**src/rtl/rc4_pkg.sv**
```systemverilog
// rtl/rc4_pkg.sv - shared types and constants for the RC4 key-search sequencer
package rc4_pkg;

    localparam int N_PHASE = 3;
    localparam int S_DEPTH = 256;

    typedef enum logic [1:0] {
        PH_FILL = 2'd0,
        PH_KSA  = 2'd1,
        PH_PRGA = 2'd2
    } phase_e;

    typedef enum logic [3:0] {
        ST_IDLE,
        ST_CLR,
        ST_FILL_GO,
        ST_FILL_WAIT,
        ST_KSA_GO,
        ST_KSA_WAIT,
        ST_PRGA_GO,
        ST_PRGA_WAIT,
        ST_NEXT_KEY,
        ST_FOUND,
        ST_EXHAUSTED,
        ST_ERROR
    } seq_state_t;

    // vld=0 means no engine owns the S RAM
    typedef struct packed {
        logic   vld;
        phase_e ph;
    } grant_t;

    // An engine owns the RAM from its GO cycle through the end of its WAIT
    function automatic grant_t grant_of(input seq_state_t s);
        grant_t g;
        g = '{vld: 1'b0, ph: PH_FILL};
        case (s)
            ST_FILL_GO, ST_FILL_WAIT: g = '{vld: 1'b1, ph: PH_FILL};
            ST_KSA_GO,  ST_KSA_WAIT:  g = '{vld: 1'b1, ph: PH_KSA};
            ST_PRGA_GO, ST_PRGA_WAIT: g = '{vld: 1'b1, ph: PH_PRGA};
            default:                  g = '{vld: 1'b0, ph: PH_FILL};
        endcase
        return g;
    endfunction

endpackage

```
**src/rtl/phase_watchdog.sv**
```systemverilog
// rtl/phase_watchdog.sv - per-phase hang detector for the RC4 sequencer
module phase_watchdog #(
    parameter int TIMEOUT = 4096
) (
    input  logic clk,      // system clock
    input  logic reset_n,  // async active-low reset
    input  logic clear,    // restart the count (phase GO cycle)
    input  logic enable,   // count this cycle (phase WAIT cycle)
    output logic expired   // phase has waited too long
);

    localparam int CW = (TIMEOUT > 2) ? $clog2(TIMEOUT) : 1;

    logic [CW-1:0] cnt;
    logic [CW-1:0] cnt_plus;

    assign cnt_plus = cnt + CW'(1);

    // Expiry fires on the step that takes the count to TIMEOUT-1, so the
    // sequencer leaves WAIT on that same edge: TIMEOUT cycles after GO.
    assign expired = enable && (cnt_plus == CW'(TIMEOUT - 1));

    always_ff @(posedge clk or negedge reset_n) begin
        if (!reset_n) begin
            cnt <= '0;
        end else if (clear) begin
            cnt <= '0;
        end else if (enable) begin
            cnt <= cnt_plus;
        end
    end

endmodule

```
**src/rtl/rc4_phase_sequencer.sv**
```systemverilog
// rtl/rc4_phase_sequencer.sv - S RAM arbiter and phase sequencer for RC4 key search
module rc4_phase_sequencer
    import rc4_pkg::*;
#(
    parameter int KEY_W    = 24,
    parameter int ADDR_W   = 8,
    parameter int DATA_W   = 8,
    parameter int KEY_STEP = 1,
    parameter int TIMEOUT  = 4096
) (
    input  logic                        clk,         // system clock
    input  logic                        reset_n,     // async active-low reset
    input  logic                        start,       // begin search (idle/terminal only)
    input  logic                        abort,       // sync abort from any state
    input  logic [KEY_W-1:0]            key_start,   // first key tried
    input  logic [KEY_W-1:0]            key_end,     // last key tried, inclusive
    output logic [N_PHASE-1:0]          ph_start,    // start pulse [0]=FILL [1]=KSA [2]=PRGA
    input  logic [N_PHASE-1:0]          ph_done,     // completion pulses
    input  logic [N_PHASE-1:0]          ph_wren,     // per-engine RAM write enable
    input  logic [N_PHASE*ADDR_W-1:0]   ph_addr,     // per-engine RAM address, phase 0 in LSBs
    input  logic [N_PHASE*DATA_W-1:0]   ph_data,     // per-engine RAM write data
    input  logic                        prga_ok,     // qualified by ph_done[2]
    output logic                        reset_task,  // one-cycle clear to all engines
    output logic                        mem_wren,    // S RAM write enable
    output logic [ADDR_W-1:0]           mem_addr,    // S RAM address
    output logic [DATA_W-1:0]           mem_data,    // S RAM write data
    output logic [KEY_W-1:0]            secret_key,  // key under test
    output logic                        busy,
    output logic                        found,
    output logic                        exhausted,
    output logic                        error
);

    seq_state_t       state_q, state_d;
    grant_t           grant_q;
    logic [KEY_W-1:0] key_q;
    logic [KEY_W:0]   key_sum;
    logic [KEY_W-1:0] key_inc;
    logic             key_last;
    logic             abort_q;
    logic             wd_clear, wd_enable, wd_expired;

    // Saturating step: the carry out of the sum selects all-ones
    assign key_sum  = {1'b0, key_q} + (KEY_W + 1)'(KEY_STEP);
    assign key_inc  = key_sum[KEY_W] ? {KEY_W{1'b1}} : key_sum[KEY_W-1:0];
    assign key_last = (key_q >= key_end);

    assign wd_clear  = (state_q == ST_FILL_GO) || (state_q == ST_KSA_GO) || (state_q == ST_PRGA_GO);
    assign wd_enable = (state_q == ST_FILL_WAIT) || (state_q == ST_KSA_WAIT) || (state_q == ST_PRGA_WAIT);

    phase_watchdog #(
        .TIMEOUT (TIMEOUT)
    ) u_watchdog (
        .clk     (clk),
        .reset_n (reset_n),
        .clear   (wd_clear),
        .enable  (wd_enable),
        .expired (wd_expired)
    );

    always_ff @(posedge clk or negedge reset_n) begin
        if (!reset_n) begin
            state_q <= ST_IDLE;
        end else begin
            state_q <= state_d;
        end
    end

    // Done is tested before the watchdog so a completion on the expiry cycle wins
    always_comb begin
        state_d = state_q;
        case (state_q)
            ST_IDLE, ST_FOUND, ST_EXHAUSTED, ST_ERROR: begin
                if (start) state_d = ST_CLR;
            end
            ST_CLR:     state_d = ST_FILL_GO;
            ST_FILL_GO: state_d = ST_FILL_WAIT;
            ST_FILL_WAIT: begin
                if (ph_done[PH_FILL])  state_d = ST_KSA_GO;
                else if (wd_expired)   state_d = ST_ERROR;
            end
            ST_KSA_GO: state_d = ST_KSA_WAIT;
            ST_KSA_WAIT: begin
                if (ph_done[PH_KSA])   state_d = ST_PRGA_GO;
                else if (wd_expired)   state_d = ST_ERROR;
            end
            ST_PRGA_GO: state_d = ST_PRGA_WAIT;
            ST_PRGA_WAIT: begin
                if (ph_done[PH_PRGA])  state_d = prga_ok ? ST_FOUND : ST_NEXT_KEY;
                else if (wd_expired)   state_d = ST_ERROR;
            end
            ST_NEXT_KEY: state_d = key_last ? ST_EXHAUSTED : ST_CLR;
            default:     state_d = ST_IDLE;
        endcase
        if (abort) state_d = ST_IDLE;
    end

    // Grant is registered from the next state so the RAM mux has no decode
    // in front of it and the engine owns the bus on its GO cycle.
    always_ff @(posedge clk or negedge reset_n) begin
        if (!reset_n) begin
            grant_q <= '{vld: 1'b0, ph: PH_FILL};
            key_q   <= '0;
            abort_q <= 1'b0;
        end else begin
            grant_q <= grant_of(state_d);
            abort_q <= abort;
            if (state_d == ST_CLR) begin
                key_q <= (state_q == ST_NEXT_KEY) ? key_inc : key_start;
            end
        end
    end

    always_comb begin
        ph_start   = '0;
        reset_task = abort_q;
        busy       = 1'b1;
        found      = 1'b0;
        exhausted  = 1'b0;
        error      = 1'b0;
        case (state_q)
            ST_IDLE:      busy = 1'b0;
            ST_CLR:       reset_task = 1'b1;
            ST_FILL_GO:   ph_start[PH_FILL] = 1'b1;
            ST_KSA_GO:    ph_start[PH_KSA]  = 1'b1;
            ST_PRGA_GO:   ph_start[PH_PRGA] = 1'b1;
            ST_FOUND: begin
                busy  = 1'b0;
                found = 1'b1;
            end
            ST_EXHAUSTED: begin
                busy      = 1'b0;
                exhausted = 1'b1;
            end
            ST_ERROR: begin
                busy  = 1'b0;
                error = 1'b1;
            end
            default: ;
        endcase
    end

    always_comb begin
        mem_wren = 1'b0;
        mem_addr = '0;
        mem_data = '0;
        if (grant_q.vld) begin
            case (grant_q.ph)
                PH_FILL: begin
                    mem_wren = ph_wren[0];
                    mem_addr = ph_addr[0*ADDR_W +: ADDR_W];
                    mem_data = ph_data[0*DATA_W +: DATA_W];
                end
                PH_KSA: begin
                    mem_wren = ph_wren[1];
                    mem_addr = ph_addr[1*ADDR_W +: ADDR_W];
                    mem_data = ph_data[1*DATA_W +: DATA_W];
                end
                PH_PRGA: begin
                    mem_wren = ph_wren[2];
                    mem_addr = ph_addr[2*ADDR_W +: ADDR_W];
                    mem_data = ph_data[2*DATA_W +: DATA_W];
                end
                default: ;
            endcase
        end
    end

    assign secret_key = key_q;

endmodule

```
**config.mk**
```make
export PLATFORM = ihp-sg13g2
export DESIGN_NAME = rc4_phase_sequencer
export DESIGN_NICKNAME = d
export VERILOG_FILES = /design/src/rtl/rc4_pkg.sv /design/src/rtl/phase_watchdog.sv /design/src/rtl/rc4_phase_sequencer.sv
export SDC_FILE = /design/constraint.sdc
export NUM_CORES = 1
export LEC_CHECK = 0
export ABC_AREA = 0
export CAP_MARGIN = 20
export CORE_UTILIZATION = 55
export DETAILED_ROUTE_END_ITERATION = 16
export DONT_BUFFER_PORTS = 1
export GPL_TIMING_DRIVEN = 0
export PLACE_DENSITY = 0.7
export SLEW_MARGIN = 30
export SYNTH_ARGS = -nofsm -noshare
export SYNTH_HDL_FRONTEND = slang
export SYNTH_HIERARCHICAL = 1
export SYNTH_SLANG_ARGS = --single-unit
```
**constraint.sdc**
```tcl
create_clock -name clk -period 6.5 [get_ports clk]
set_input_delay 0.325 -clock clk [delete_from_list [all_inputs] [get_ports clk]]
set_output_delay 0.325 -clock clk [all_outputs]
set_load 0.005 [all_outputs]
```
-- Word-level counts from Yosys, hierarchy flattened
Cells that the tools add are included.
- register bits after elaboration: 44
- input port bits: 107
- output and inout port bits: 49
- logic and storage cells: 70
- add/subtract/negate cells: 2
- $lt $le $gt $ge: 1
- equality and inequality tests: 21
- multiplexer cells: 28
- reduce and logical (&&, ||, !) cells: 12
- operators with widths (kind ; number):
    $mux 24 ; 2
    $pmux 8 s3 ; 2
    $pmux 4 s9 ; 1
    $eq 4x3->1 const B ; 8
    $mux 4 ; 7
    $add 24x1->25 const B ; 1
    $ge 24x24->1 ; 1
    $mux 12 ; 2
    $eq 4x2->1 const B ; 4
    $eq 4x4->1 const B ; 4
    $mux 8 ; 2
    $add 12x1->12 const B ; 1
    $eq 12x12->1 const B ; 1
    $mux 1 ; 10
    $pmux 3 s3 ; 1
    $eq 4x1->1 const B ; 2
    $reduce_or 2->1 ; 3
    $logic_not 4->1 ; 1
    $logic_or 1x1->1 ; 4
    $reduce_or 4->1 ; 1
    $pmux 1 s3 ; 1
    $eq 2x1->1 const B ; 1
    $eq 2x2->1 const B ; 1
    $logic_not 2->1 ; 1
    other kinds (2) ; 2

-- Logic depth before layout (Yosys ltp)
Gate-level depths: netlist of the first run.
- word-level depth: 11
- gate-level depth with buffers: 16
- depth with buffers taken out: 12

-- Hierarchy
The synthesis of the first run kept the hierarchy.
- by module, submodules not included (module ; instances ; cells an instance ; area each (µm²) ; sequential area each (µm²)):
    rc4_phase_sequencer ; 1 ; 442 ; 5644.8 ; 1567.6
    phase_watchdog ; 1 ; 68 ; 1163.0 ; 587.9

-- Worst setup path before layout of the first run
OpenSTA, ideal clock, no wires.
- kind: reg-to-reg
- start: register state_q[0]
- end: register key_q[0], in the netlist secret_key[0]
- setup time: 122 ps
- arrival time: 2010 ps
- required time: 6378 ps
- slack: 4368 ps
- cell stages (with the launch flop): 16
- path buffers: 3
- clock period less this slack: 2132 ps
- cell sequence: dfrbpq_1 > buf_8 > nor2b_1 > nor2b_1 > nand3b_1 > nor4_1 > or2_1 > a22oi_1 > nor3_1 > or3_1 > and4_1 > and3_1 > buf_4 > or2_1 > buf_8 > mux2_1
- longest elaborated chain between the ends: 9
- elaborated cells on any way between the ends: 25
- those cells by class: eq/ne (12); mux (8); reduce/logical (5)
- ends and longest elaborated chain (what ; RTL line ; text):
    start: declaration ; rc4_phase_sequencer.sv:34 ; seq_state_t state_q, state_d;
    start signal: assignment ; rc4_phase_sequencer.sv:65 ; state_q <= state_d;
    $eq 4x2->1 / $eq 4x3->1 (equally long branches) ; rc4_phase_sequencer.sv:49 ; assign wd_enable = (state_q == ST_FILL_WAIT) || (state_q == ST_KSA_WAIT) || (state_q == ST_PRGA_WAIT);
    $logic_or 1x1->1 ; rc4_phase_sequencer.sv:49 ;
    $logic_or 1x1->1 (*) ; rc4_phase_sequencer.sv:49 ;
    via wd_enable ; rc4_phase_sequencer.sv:41 ; logic wd_clear, wd_enable, wd_expired;
    $logic_and 1x1->1 (*) ; phase_watchdog.sv:21 ; assign expired = enable && (cnt_plus == CW'(TIMEOUT - 1));
    via wd_expired ; rc4_phase_sequencer.sv:41 ;
    $mux 4 (*) ; rc4_phase_sequencer.sv:80, rc4_phase_sequencer.sv:85, rc4_phase_sequencer.sv:90 ;
    $mux 4, on equally long branches ; rc4_phase_sequencer.sv:89, rc4_phase_sequencer.sv:79, rc4_phase_sequencer.sv:84 ;
    $pmux 4 s9 (*) ; rc4_phase_sequencer.sv:72 ; case (state_q)
    $mux 4 (*) ; rc4_phase_sequencer.sv:95 ; if (abort) state_d = ST_IDLE;
    $eq 4x1->1 (*) ; rc4_phase_sequencer.sv:108 ; if (state_d == ST_CLR) begin
    end signal: assignment ; rc4_phase_sequencer.sv:109 ; key_q <= (state_q == ST_NEXT_KEY) ? key_inc : key_start;
    end: declaration ; rc4_phase_sequencer.sv:36 ; logic [KEY_W-1:0] key_q;
The timed path passes the listed nets; every way through them passes the cells marked *.
A chain may end at the register's enable or synchronous reset.

-- Worst setup path after layout of the first run
- start: register state_q[0]
- end: register key_q[3], in the netlist secret_key[3]
The elaborated chain is that of the path after synthesis.

==> reports/results.ini, run 1 <==
[outcome]
status=finished, final reports clean

[synth]
syn_area_per_cell_um2=13.4
yosys.area.top_type_share=0.317
synth.area.top_cells=dfrbpq_1, o21ai_1, a22oi_1
ys.flop_type=dfrbpq_1
yosys.area_share.simple=0.295
syn-instance-count=510
synth_area_leader_cell=dfrbpq_1
synth-seq-cells=44
yosysUniqueCellTypes=32
synth.net_count=617
synth_compound_area_frac=0.203
synthMuxAreaShare=0.0666
synth_xor_area_frac=0.0298
synth_warnings=4
seq_area_frac_synth=0.317
syn_area_um2=6810
synth_most_common_cell=o21ai_1
synth_comb_area_leader=simple AND/OR/NAND/NOR gates
synth_commonest_cells=o21ai_1, nor2_1, dfrbpq_1

[floorplan]
fp.dieArea_um2=21400
die_h_um=146
ios=156
initial_core_util=0.560
die_x_um=146
rows=29
n_tap_cell=0
coreArea_um2=12200

[setup_path]
worstSetupEndpointType=flip-flop
path_class=reg -> reg
cp.required_ps=6600
cp_max_fo=8
cp_data_arrival_time_ps=3210
start_kind=flip-flop

[grt]
grt.overflow.total=0
antenna_found_initial=0
grt_usage=0.108
grt_max_degree=45
grt_pass1_wl_um=26400
grt_pass1_vias=3800

[route]
wl_per_cell_um=31.5
wl_metal2_um=8700
drtIter0Drc=226
routed_wl_um=17200
route.metal4.wl_um=950
viasPerCell=7.24
wl_metal3_um=7570
ant_nets=0
vias=3966
drc_errors=0
first_pass_iters=5

[pwr]
p_clk_frac=0.113
p_leak_nw=341
p_seq_frac=0.523
p_sw_frac=0.333
switching_power_uw=347
power_mw=1.04
internal-power_uw=696
power.density_nw_per_um2=146
vdd_drop_max_uv=1210
p_comb_frac=0.364

[sta]
period_needed_ps=3110
rsz0062_at_grt=no
slew_viol_final=0
worst_pin_slew_ps=432
final_hold_viol_count=0
max_freq_ghz=0.322
drv_fanout=0
maxSlewHeadroom=0.828
fin_setup_tns_ps=0
min_period_over_period=0.478
finalSetupViolCount=0
worst_hold_slack_ps=120
fin_worst_skew_ps=7.48

[cells_and_area]
n_antenna_cell=0
syn_to_final_growth_pct=4.90
nets=653
drive_above_1_share=0.0529
instances_no_fill=548

[clocking]
hold_buffers=0
post_cts_resized=0
clk_path_buf_depth=2
cts_setup_buffers=0
htree_levels=3
clk_root_buffer_cell=buf_4
cts_made_buffers=9
clkTransAtPathRegs_ps=40
cts_tree=built
cts.sinks=44
insertion_delay_ps=240

[flow_run]
cap_violations=0

[place]
placement.io_buffers=0
dp_hpwl_um=13900
routabilityCongestion=0.526
place_inst=535

[min_path]
hp-class=in -> reg

-- worst max-delay path, cell delays in order (launching register included) --
cell	delay, ps
dfrbpq_1	190
buf_8	80
buf_1	140
nor2b_1	220
nor2b_1	300
nand3b_1	130
nor4_1	350
or2_1	160
a22oi_1	60
nor3_1	160
or3_1	160
nand3_1	160
nor2_2	230
or2_1	150
buf_8	90
buf_8	70
buf_1	190
a22oi_1	130
-- metrics by stage --
stage	util	worst slack [ps]	instance area (µm²)
2_1_floorplan	-	4370	6810
3_3_place_gp	0.560	3990	6810
3_5_place_dp	0.575	3520	6990
4_1_cts	0.588	3500	7140
5_1_grt	0.588	3280	7140
6_report	0.588	3390	7140
-- cell usage in the layout, fill, tap and decap left out, types with 13 or more instances in the layout --
cell	instances
nand4_1	18
buf_1	47
mux2_1	25
nand3_1	15
a221oi_1	13
nand2b_1	19
nor3_1	16
nor2b_1	41
dfrbpq_1	44
buf_4	17
nor2_1	45
nand2_1	22
o21ai_1	58
inv_1	38
a22oi_1	43
-- final timing paths --
check	from	to	slack, ps	cells after the start
min in group asynchronous	reset_n	secret_key[18]	190	0
max in group asynchronous	reset_n	abort_q	6270	0
min	abort	abort_q	120	0
max	state_q[0]	secret_key[3]	3390	17
max reg2reg	state_q[0]	secret_key[3]	3390	17
min reg2reg	u_watchdog/cnt[5]	u_watchdog/cnt[5]	350	2
-- flip-flops by register name, summed over array words and instances, names as in the netlist --
signal / cells
grant_q: 3
abort_q: 1
state_q: 4
u_watchdog/cnt: 12
secret_key: 24
-- layout make-up --
class,count,area [µm²]
Buffer,39,415
Clock buffer,9,131
Clock inverter,4,21.8
Fill cell,691,5010
Inverter,34,185
Multi-Input combinational cell,393,4050
Sequential cell,44,2160
Timing Repair Buffer,25,181
-- power by group through the flow --
stage / logic (mW) / clock network, mW / registers [mW]
final: 0.380 / 0.118 / 0.546
after global routing: 0.420 / 0.132 / 0.559
after CTS: 0.376 / 0.121 / 0.550
after detailed placement: 0.374 / 0 / 0.555
after global placement: 0.352 / 0 / 0.552
after floorplan: 0.295 / 0 / 0.522
-- per-layer routing --
metal	global-route usage	share of wire
Metal2	0.279	0.50
Metal3	0.163	0.44
Metal4	0.00583	0.055
Metal5	0	0.0011
-- logic make-up (layout without fill, tap and decap cells) --
family	count (synthesis)	count (layout)
AND/OR/NAND/NOR	221	221
multiplexers	25	25
XOR/XNOR	14	14
flip-flops	44	44
buffers and inverters	73	111
AO/OA/AOI/OAI	133	133
Note: power is estimated with default switching activity, not from simulation.
==> run 2: changes to the inputs <==
--- a/config.mk
+++ b/config.mk
@@ -11,7 +11,7 @@
 export DETAILED_ROUTE_END_ITERATION = 16
 export DONT_BUFFER_PORTS = 1
 export GPL_TIMING_DRIVEN = 0
-export PLACE_DENSITY = 0.7
+export PLACE_DENSITY = 0.73
 export SLEW_MARGIN = 30
 export SYNTH_ARGS = -nofsm -noshare
 export SYNTH_HDL_FRONTEND = slang
==> constraint.sdc (replaced) <==
create_clock -name clk -period 2.7 [get_ports clk]
set_input_delay 0.135 -clock clk [delete_from_list [all_inputs] [get_ports clk]]
set_output_delay 0.135 -clock clk [all_outputs]
set_load 0.005 [all_outputs]
==> run 2 against run 1 <==
Net effect: the run now ends with max-fanout violations unresolved; flip-flop and latch count did not move; count of clock-buffer cells in the layout unchanged; total power rose by 140%; cell area grew 2.9%; critical path depth did not move; global-route usage down 0.093 points; register-to-register slack lost 3200 ps; first-iteration DRC count rose by 31%; critical endpoint is now secret_key[22].
==> reports/results.ini, run 2 (same netlist as run 1, synthesis figures left out) <==
[setup_path]
cp.required_ps=2810
cp_data_arrival_time_ps=2650
reg2reg_slack_ps=160
start_kind=flip-flop
cpLargestDelayFamily=simple AND/OR/NAND/NOR gates
path_class=reg -> reg
path_buf_inv=5
worstSetupEndpointType=flip-flop
max_stage_delay_ps=190
slowest_stage=dfrbpq_1
crit_chain=buf_8 > buf_1 > nor2b_2 > nor2b_2 > nand3b_1 > nor4_2 > or2_1 > a22oi_1 > nor3_1 > or3_1 > and4_1 > and3_1 > buf_4 > buf_4 > buf_1 > nand4_1 > a22oi_1
cp_max_fo=8

[clocking]
cts.sinks=44
cts_tree=built
clk_path_buf_depth=2
insertion_delay_ps=240
clk_root_buffer_cell=buf_4
htree_levels=3
cts_made_buffers=9
clkTransAtPathRegs_ps=50

[cells_and_area]
n_antenna_cell=0
utilization=0.605
stdcell_area_um2=7350
layout_common_cells=o21ai_1, buf_1, nor2_1
final_common_cell=o21ai_1
nets=669
syn_to_final_growth_pct=7.99
multiInputGateArea_um2=4070
seq_area_um2=2160
n_fill_cell=689
instances_no_fill=564
largest_reg_flops=24
drive_above_1_share=0.0603

[route]
first_pass_iters=4
drc_errors=0
route.metal4.wl_um=843
routed_wl_um=17700
drtIter0Drc=297
vias=4000
ant_nets=0
wl_per_cell_um=31.4
wl_metal2_um=9330
viasPerCell=7.09
wl_metal3_um=7540

[sta]
final_hold_viol_count=0
min_period_over_period=0.941
worst_pin_slew_ps=434
worst_hold_slack_ps=58.9
fin_setup_tns_ps=0
drv_fanout=2
finalSetupViolCount=0
rsz0062_at_grt=no
maxSlewHeadroom=0.827
final.setup.worst_slack_ps=159
slew_viol_final=0
period_needed_ps=2540
fin_worst_skew_ps=7.03
max_freq_ghz=0.394

[place]
routabilityCongestion=0.583
place_inst=535
dp_hpwl_um=14000
placement.io_buffers=0
dp_slack_ps=-314
postPlaceCellArea_um2=6990

[min_path]
hp-class=in -> reg

[pwr]
internal-power_mw=1.69
p_leak_nw=329
vdd_drop_max_uv=3490
p_seq_frac=0.516
p_comb_frac=0.372
power_mw=2.54
p_sw_frac=0.333
switching_power_uw=844
power.density_nw_per_um2=345
p_clk_frac=0.111

[grt]
grt_usage=0.107
grt_pass1_vias=3785
grt_max_degree=45
grt.overflow.total=0
antenna_found_initial=0
grt_pass1_wl_um=26200

[floorplan]
initial_core_util=0.560
ios=156
die_h_um=146
coreArea_um2=12200
n_tap_cell=0
rows=29
die_x_um=146
fp.dieArea_um2=21400

[outcome]
violations=max-fanout violations
status=finished with violations

[flow_run]
cap_violations=0

-- run 2: cell count changes in the layout (fill, tap and decap cells not counted), sizes merged --
cell         delta
buf             +8
dlygate4sd3     +8
-- run 2: worst reg2reg max path, delay by kind of cell, from the launching register on --
family / cells / stage delay, ps
flops: 1 / 190
simple gates: 10 / 1450
buf+inv: 5 / 610
compound gates: 2 / 150
-- run 2: final cells by class --
class	instances	share of cell area
multi-input cells	393	0.554
repair buffers	41	0.0508
flip-flops and latches	44	0.293
clock buffers	9	0.0178
clock inverters	4	0.00296
plain buffers	39	0.0565
inverters	34	0.0252
-- run 2: power groups by stage --
stage	Clock, mW	Sequential, mW	Combinational, mW
final	0.283	1.31	0.945
after global routing	0.319	1.34	1.04
after CTS	0.288	1.32	0.906
after detailed placement	0	1.33	0.898
after global placement	0	1.33	0.847
after floorplan	0	1.26	0.710
-- run 2: final timing paths --
| kind | startpoint | end | cells past startpoint |
|---|---|---|---|
| worst max register to register | state_q[0] | secret_key[22] | 17 |
| max in group asynchronous | reset_n | secret_key[21] | 1 |
| worst min-delay path | abort | grant_q[2] | 3 |
| worst max-delay path | state_q[0] | secret_key[22] | 17 |
| min in group asynchronous | reset_n | secret_key[4] | 1 |
| worst min register to register | u_watchdog/cnt[4] | u_watchdog/cnt[4] | 2 |
-- run 2: what timing repair did --
item,in CTS,in global routing
resized for setup,2,3
setup buffers,1,7
hold buffers,1,7
endpoints found under the hold margin,5,12
setup endpoints to repair,24,20
pin swaps,1,2
-- run 2: metal layers --
metal | part of all wire | track usage | up-vias
Metal5 | 0 | 0 | -
Metal4 | 0.048 | 0.00410 | 0
Metal3 | 0.43 | 0.155 | 165
Metal2 | 0.53 | 0.287 | 1883
Metal1 | - | - | 1952
